===== config.mk =====
export PLATFORM = ihp-sg13g2
export DESIGN_NAME = otp_xor_stream
export DESIGN_NICKNAME = d
export VERILOG_FILES = /design/src/rtl/otp_xor_stream_pkg.sv /design/src/rtl/otp_xor_stream.sv
export SDC_FILE = /design/constraint.sdc
export NUM_CORES = 1
export LEC_CHECK = 0
export BUFFER_PORTS_ARGS = -buffer_cell sg13g2_buf_4
export CAP_MARGIN = 20
export CORE_ASPECT_RATIO = 0.6
export CORE_MARGIN = 20
export CORE_UTILIZATION = 60
export DETAILED_ROUTE_END_ITERATION = 8
export MAX_ROUTING_LAYER = Metal4
export PLACE_DENSITY = 0.88
export SYNTH_ARGS = -nofsm -noshare
export SYNTH_HDL_FRONTEND = slang
export SYNTH_SLANG_ARGS = --single-unit

===== constraint.sdc =====
create_clock -name clk -period 14.52 [get_ports clk]
set_input_delay 1.452 -clock clk [delete_from_list [all_inputs] [get_ports clk]]
set_output_delay 1.452 -clock clk [all_outputs]
set_load 0.02 [all_outputs]

===== src/rtl/otp_xor_stream_pkg.sv =====
// rtl/otp_xor_stream_pkg.sv - shared sizes and FSM encodings for otp_xor_stream
package otp_xor_stream_pkg;

  localparam int MSG_SIZE = 240;
  localparam int KEY_SIZE = 8;

  localparam logic [1:0] OTP_ST_IDLE = 2'd0;
  localparam logic [1:0] OTP_ST_RUN  = 2'd1;
  localparam logic [1:0] OTP_ST_DONE = 2'd2;

endpackage


===== src/rtl/otp_xor_stream.sv =====
// rtl/otp_xor_stream.sv - one-time-pad XOR of a latched message against a streamed key
`ifndef MSG_SIZE
`define MSG_SIZE otp_xor_stream_pkg::MSG_SIZE
`endif
`ifndef KEY_SIZE
`define KEY_SIZE otp_xor_stream_pkg::KEY_SIZE
`endif

module otp_xor_stream
  import otp_xor_stream_pkg::*;
#(
  parameter int MW = `MSG_SIZE,
  parameter int KW = `KEY_SIZE
) (
  input  logic          clk,
  input  logic          rst,
  input  logic          start,
  input  logic [MW-1:0] msg_in,
  input  logic          key_valid,
  input  logic [KW-1:0] key_in,
  output logic          key_req,
  output logic          cipher_valid,
  output logic [KW-1:0] cipher_out,
  input  logic          cipher_ready,
  output logic          busy,
  output logic          done
);

  localparam int N  = MW / KW;
  localparam int IW = $clog2(N + 1);
  localparam logic [IW-1:0] LAST = IW'(N);

  logic [1:0]    state;
  logic [IW-1:0] idx;
  logic [MW-1:0] msg;
  logic [KW-1:0] chunk;
  logic          accept;
  logic          out_hs;

  // Chunks are taken MSB first so the first ciphertext byte matches the first message byte.
  assign chunk   = msg[MW - 1 - int'(idx) * KW -: KW];

  assign key_req = (state == OTP_ST_RUN) && (idx < LAST) && (!cipher_valid || cipher_ready);
  assign accept  = key_req && key_valid;
  assign out_hs  = cipher_valid && cipher_ready;
  assign busy    = (state == OTP_ST_RUN);
  assign done    = (state == OTP_ST_DONE);

  always_ff @(posedge clk or posedge rst) begin
    if (rst) begin
      state        <= OTP_ST_IDLE;
      idx          <= '0;
      msg          <= '0;
      cipher_valid <= 1'b0;
      cipher_out   <= '0;
    end else begin
      case (state)
        OTP_ST_IDLE: begin
          if (start) begin
            msg   <= msg_in;
            idx   <= '0;
            state <= OTP_ST_RUN;
          end
        end
        OTP_ST_RUN: begin
          // Finish only once the final chunk has left the output register.
          if (idx == LAST && (out_hs || !cipher_valid)) begin
            state <= OTP_ST_DONE;
          end
        end
        default: state <= OTP_ST_IDLE;
      endcase

      if (accept) begin
        cipher_out   <= chunk ^ key_in;
        cipher_valid <= 1'b1;
        idx          <= idx + 1'b1;
      end else if (out_hs) begin
        cipher_valid <= 1'b0;
      end
    end
  end

endmodule


==> results of run 1 <==
==> cell usage in the layout, fill, tap and decap left out, types with 10 or more instances in the layout <==
| cell | instances |
|---|---|
| mux2_1 | 273 |
| nor2_1 | 18 |
| inv_1 | 10 |
| nand2b_1 | 25 |
| dfrbpq_1 | 256 |
| nand2_1 | 37 |
| a221oi_1 | 14 |
| o21ai_1 | 51 |
| buf_4 | 264 |
| a22oi_1 | 19 |
| mux4_1 | 30 |
| a21oi_1 | 19 |
| buf_16 | 32 |
| buf_1 | 127 |
==> report_power, final <==
part / internal [W] / total, W / switching [W]
sequential: 0.00131 / 0.00141 / 0.000100
combinational: 0.000362 / 0.000641 / 0.000280
clock: 0.000365 / 0.000563 / 0.000198
==> state kept, by name (all words and copies together), names as in the netlist <==
| name | count |
|---|---|
| cipher_out | 8 |
| cipher_valid | 1 |
| idx | 5 |
| msg | 240 |
| state | 2 |
==> critical path, stage by stage <==
cell and delay (ns):
buf_4 0.06, nand2b_1 0.11, nand2_1 0.10, nor2_1 0.17
buf_4 0.16
==> through the flow <==
step	setup slack (ns)	hold WS, ns
4_1_cts	10.99	0.2900
3_3_place_gp	11.01	0.2765
3_5_place_dp	11.00	0.2803
5_1_grt	10.93	0.3001
6_report	11.01	0.2895
2_1_floorplan	8.535	0.2790
==> how the worst max path moves through the flow <==
stage	cells past startpoint	start	end	slack (ns)
after detailed placement	5	cipher_ready	key_req	11.00
after global routing	5	cipher_ready	key_req	10.93
after CTS	5	cipher_ready	key_req	10.99
after floorplan	1	rst	cipher_out[0]	8.54
final	5	cipher_ready	key_req	11.01
after global placement	5	cipher_ready	key_req	11.01
==> cell families after synthesis <==
| kind of cell | after synthesis |
|---|---|
| AO/OA/AOI/OAI | 112 |
| XOR/XNOR | 9 |
| buffers and inverters | 76 |
| AND/OR/NAND/NOR | 143 |
| multiplexers | 303 |
| flip-flops | 256 |
==> layout make-up <==
class / instances / area [um^2]
Fill cell: 1259 / 7831
Inverter: 11 / 61.69
Multi-Input combinational cell: 567 / 8657
Sequential cell: 256 / 12540
Clock buffer: 41 / 1664
Timing Repair Buffer: 391 / 4754
==> routing by layer <==
metal	share of wire	routed length, um	track usage	vias to the layer above
Metal1	-	-	-	4240
Metal2	0.49	23570	0.2570	3742
Metal3	0.49	23610	0.2067	131
Metal4	0.017	824	0.001258	0
Metal5	0	0	-	-
==> impl_metrics.json, run 1 <==
{
  "final_area_um2": 27680,
  "hold_class": "flip-flop to flip-flop",
  "critPathCaptureType": "output pin",
  "cp.arrival_ns": 2.06,
  "synthXorXnorAreaFrac": 0.005910,
  "avgViaCountPerCell": 6.408,
  "tritoncts": "done",
  "routed_wl_um": 48000,
  "drv_slew": 0,
  "rsz0062_at_grt": "no",
  "path_max_fanout": 3,
  "regToRegStartpoint": "idx[2]",
  "drive_above_1_share": 0.2464,
  "firstDrtPassIters": 4,
  "die_area_um2": 54300,
  "r2r_setup_slack_ns": 11.95,
  "cts-hold-fix-buffers": 0,
  "cts_buffers": 41,
  "relSlewSlack": 0.8277,
  "skew_ns": 0.008379,
  "antenna_found_initial": 0,
  "placed_area_um2": 26010,
  "finalCritPeriodShare": 0.2417,
  "drtIter0Drc": 328,
  "grt_pass1_wl_um": 71610,
  "power_w": 0.002612,
  "synth_compound_area_frac": 0.05242,
  "area_delta_synth_final_pct": 25.21,
  "drv_cap": 0,
  "synth-seq-area-share": 0.5674,
  "p_leak_nw": 753.1,
  "grt_max_degree": 9,
  "port_buffers": 264,
  "r2r_end": "cipher_out[6]",
  "period_needed_ns": 3.509,
  "syn_nets": 1152,
  "wire_per_inst_um": 37.91,
  "insertion_delay_ns": 0.29,
  "yosys-top-cells-area": "dfrbpq_1, mux2_1, mux4_1, o21ai_1, buf_8",
  "tap_cells": 0,
  "drv_fanout": 0,
  "cts.htree.levels": 3,
  "finalWeightedCongestion": 0.7059,
  "worstRegToRegCells": 10,
  "cts_setup_buffers": 0,
  "power_density_nw_per_um2": 94.39,
  "tns_ns": 0,
  "synthCells": 899,
  "finalSetupViolCount": 0,
  "cts_sinks": 256,
  "grt_pass1_vias": 9330,
  "vias": 8113,
  "rows": 38,
  "synth_comb_area_leader": "multiplexers",
  "die_h_um": 188.7,
  "ir_drop_mv": 2.193,
  "dpl.cell_count": 1225,
  "ys_seq_elements": 256,
  "finalNonFillerCells": 1266,
  "muxShareOfSynthArea": 0.2758,
  "diodes": 0,
  "fp.dieW_um": 287.8,
  "syn_avg_cell_area_um2": 24.59,
  "synth_common_cells": "mux2_1, dfrbpq_1, o21ai_1",
  "synth_top_cell_by_area": "dfrbpq_1",
  "syn_area_um2": 22100,
  "cts-root-buf": "buf_8",
  "core_area_um2": 35510,
  "status": "completed",
  "tightest_slew_ns": 0.4320,
  "ios": 265,
  "post-synth-top-count-cell": "mux2_1",
  "start_util": 0.6225,
  "start_kind": "primary input",
  "hold_depth": 2,
  "synth.distinct_cells": 35,
  "track_usage": 0.1589,
  "synth_flop_cell": "dfrbpq_1",
  "synth-simple-area-share": 0.05746,
  "grt.overflow.total": 0,
  "drc": 0,
  "clk_pin_slew_ns": 0.02,
  "final_core_util": 0.7795,
  "ctsResizeCount": 0,
  "finalHoldViolations": 0,
  "holdCritStartpoint": "cipher_out[7]",
  "cp_data_required_time_ns": 13.07,
  "max_freq_mhz": 284.9,
  "clock_path_buffers": 3,
  "drtAntennaViolNets": 0,
  "netlist.area_leader.share": 0.5674,
  "dp_hpwl_um": 39380,
  "whs_endpoint": "cipher_out[7]",
  "path_class": "primary input to output pin",
  "fin_nets": 1521,
  "yosys_warnings": 1
}
Power figures use the tool's default switching activity.
==> run 2: changes to the inputs <==
Settings changed: ABC_AREA set to 1, CORE_UTILIZATION 60 to 56, PLACE_DENSITY 0.88 to 0.82.
Clock period 14.52 ns to 3.6 ns, I/O delays scaled along.
==> impl_metrics.json, run 2 <==
{
  "drv_fanout": 0,
  "holdCritStartpoint": "msg_in[137]",
  "port_buffers": 264,
  "power_density_nw_per_um2": 377.3,
  "synth_top_cell_by_area": "dfrbpq_1",
  "power_w": 0.01077,
  "largestRegisters": "msg x240, cipher_out x8, idx x5",
  "drv_cap": 0,
  "start_util": 0.5793,
  "vias": 10550,
  "track_usage": 0.1719,
  "relSlewSlack": 0.8532,
  "synth_flop_cell": "dfrbpq_1",
  "area_delta_synth_final_pct": 25.29,
  "max_freq_mhz": 457.8,
  "clk_pin_slew_ns": 0.03,
  "hold_depth": 3,
  "yosys-top-cells-area": "dfrbpq_1, nand2_1, mux2_1, o21ai_1, nand3_1",
  "hold_class": "primary input to flip-flop",
  "cts_sinks": 256,
  "fin_nets": 1991,
  "drtIter0Drc": 645,
  "grt_pass1_wl_um": 85070,
  "diodes": 0,
  "cts_setup_buffers": 0,
  "antenna_found_initial": 0,
  "whs_endpoint": "msg[137]",
  "dp_hpwl_um": 46280,
  "drive_above_1_share": 0.1884,
  "path_max_fanout": 8,
  "die_area_um2": 58960,
  "finalWeightedCongestion": 0.7187,
  "tap_cells": 0,
  "die_h_um": 196.3,
  "critPathLaunch": "idx[1]",
  "pwr-share-clk": 0.213,
  "ys_seq_elements": 256,
  "p_leak_nw": 911.9,
  "status": "completed",
  "whs_ns": 0.2332,
  "finalSetupViolCount": 0,
  "cp_data_required_time_ns": 3.77,
  "synth.distinct_cells": 26,
  "firstDrtPassIters": 5,
  "layout_common_cells": "nand2_1, buf_4, dfrbpq_1, buf_1, o21ai_1",
  "grt_pass1_vias": 11520,
  "worstRegToRegCells": 13,
  "dp_slack_ns": 1.535,
  "syn_avg_cell_area_um2": 16.74,
  "finalHoldViolations": 0,
  "swShare": 0.2695,
  "synthCells": 1361,
  "start_kind": "flip-flop",
  "rsz0062_at_grt": "no",
  "cts_buffers": 41,
  "path_class": "flip-flop to flip-flop",
  "tns_ns": 0,
  "grt.overflow.total": 0,
  "cts.htree.levels": 3,
  "p_comb_frac": 0.267,
  "insertion_delay_ns": 0.29,
  "cp.arrival_ns": 2.36,
  "r2r_end": "cipher_out[0]",
  "ctsResizeCount": 0,
  "finalCritPeriodShare": 0.6068,
  "worst_slack_ns": 1.416,
  "layout_commonest_cell": "nand2_1",
  "routed_wl_um": 56560,
  "ir_drop_mv": 15.39,
  "wire_per_inst_um": 32.58,
  "cts-hold-fix-buffers": 0,
  "largest_register_ffs": 240,
  "r2r_setup_slack_ns": 1.42,
  "tritoncts": "done",
  "p_sw_w": 0.002902,
  "synth-seq-area-share": 0.5503,
  "grt_max_degree": 9,
  "syn_nets": 1614,
  "skew_ns": 0.009541,
  "seq_power_share": 0.520,
  "avgViaCountPerCell": 6.079,
  "drc": 0,
  "drv_slew": 0,
  "rows": 40,
  "nFillCells": 1676,
  "final_core_util": 0.7258,
  "clock_path_buffers": 3,
  "period_needed_ns": 2.184,
  "ios": 265,
  "max_flop_register": "msg",
  "post-synth-top-count-cell": "nand2_1",
  "fp.dieW_um": 300.4,
  "netlist.area_leader.share": 0.5503,
  "synth_common_cells": "nand2_1, dfrbpq_1, o21ai_1",
  "tightest_slew_ns": 0.3680,
  "core_area_um2": 39340,
  "internal_power_w": 0.007868,
  "cts-root-buf": "buf_8",
  "syn_area_um2": 22790,
  "yosys_warnings": 1,
  "critPathCaptureType": "flip-flop",
  "regToRegStartpoint": "idx[1]",
  "drtAntennaViolNets": 0
}
[run 2: how the worst max path moves through the flow]
| stage | to | slack [ns] | cells after the start |
|---|---|---|---|
| final | cipher_out[0] | 1.42 | 13 |
| after global placement | cipher_out[5] | 1.65 | 13 |
| after detailed placement | cipher_out[0] | 1.53 | 13 |
| after global routing | cipher_out[0] | 1.30 | 13 |
| after CTS | cipher_out[0] | 1.51 | 13 |
| after floorplan | cipher_out[0] | 0.84 | 1 |
[run 2: area by class of cell]
type,count,area [um^2],share of cell area
Sequential cell,256,12540,0.4392
Multi-Input combinational cell,897,8696,0.3046
Timing Repair Buffer,416,4939,0.1730
Clock buffer,41,1664,0.05827
Inverter,126,711.2,0.02491
[run 2: logic make-up after synthesis]
kind of cell | count (synthesis) | synth area share
compound gates | 192 | 0.07761
buf+inv | 208 | 0.06807
mux | 137 | 0.1091
flops | 256 | 0.5503
xor+xnor | 3 | 0.001911
simple gates | 565 | 0.1930
[run 2: per-stage QoR]
stage	cells	cell area [um^2]
after floorplan	1361	22790
after global placement	1695	26890
after detailed placement	1695	26890
after CTS	1736	28550
after global routing	1736	28550
final	1736	28550
[run 2: power groups by stage]
stage / registers (W) / logic (W) / clock network (W)
6_report: 0.00561 / 0.00288 / 0.00229
5_1_grt: 0.00567 / 0.00314 / 0.00238
4_1_cts: 0.00560 / 0.00281 / 0.00229
3_5_place_dp: 0.00563 / 0.00278 / 0
3_3_place_gp: 0.00561 / 0.00271 / 0
2_1_floorplan: 0.00550 / 0.00194 / 0
[run 2: critical path, cell delays in order (launching register included)]
cell and delay [ns]:
dfrbpq_1 0.21, buf_1 0.21, buf_1 0.25, nand2_2 0.20, xnor2_1 0.28, buf_1 0.22
inv_4 0.08, nor2_2 0.16, a21oi_1 0.15, nand2b_1 0.09, nand2_2 0.06, nand2b_2 0.03
nand3_1 0.07, nand2_1 0.04
[run 2: metal layers]
| layer | share of wire | track usage | wire length (um) |
|---|---|---|---|
| Metal2 | 0.48 | 0.2775 | 27120 |
| Metal3 | 0.49 | 0.2243 | 27920 |
| Metal4 | 0.027 | 0.0003628 | 1523 |
| Metal5 | 0 | - | 0 |
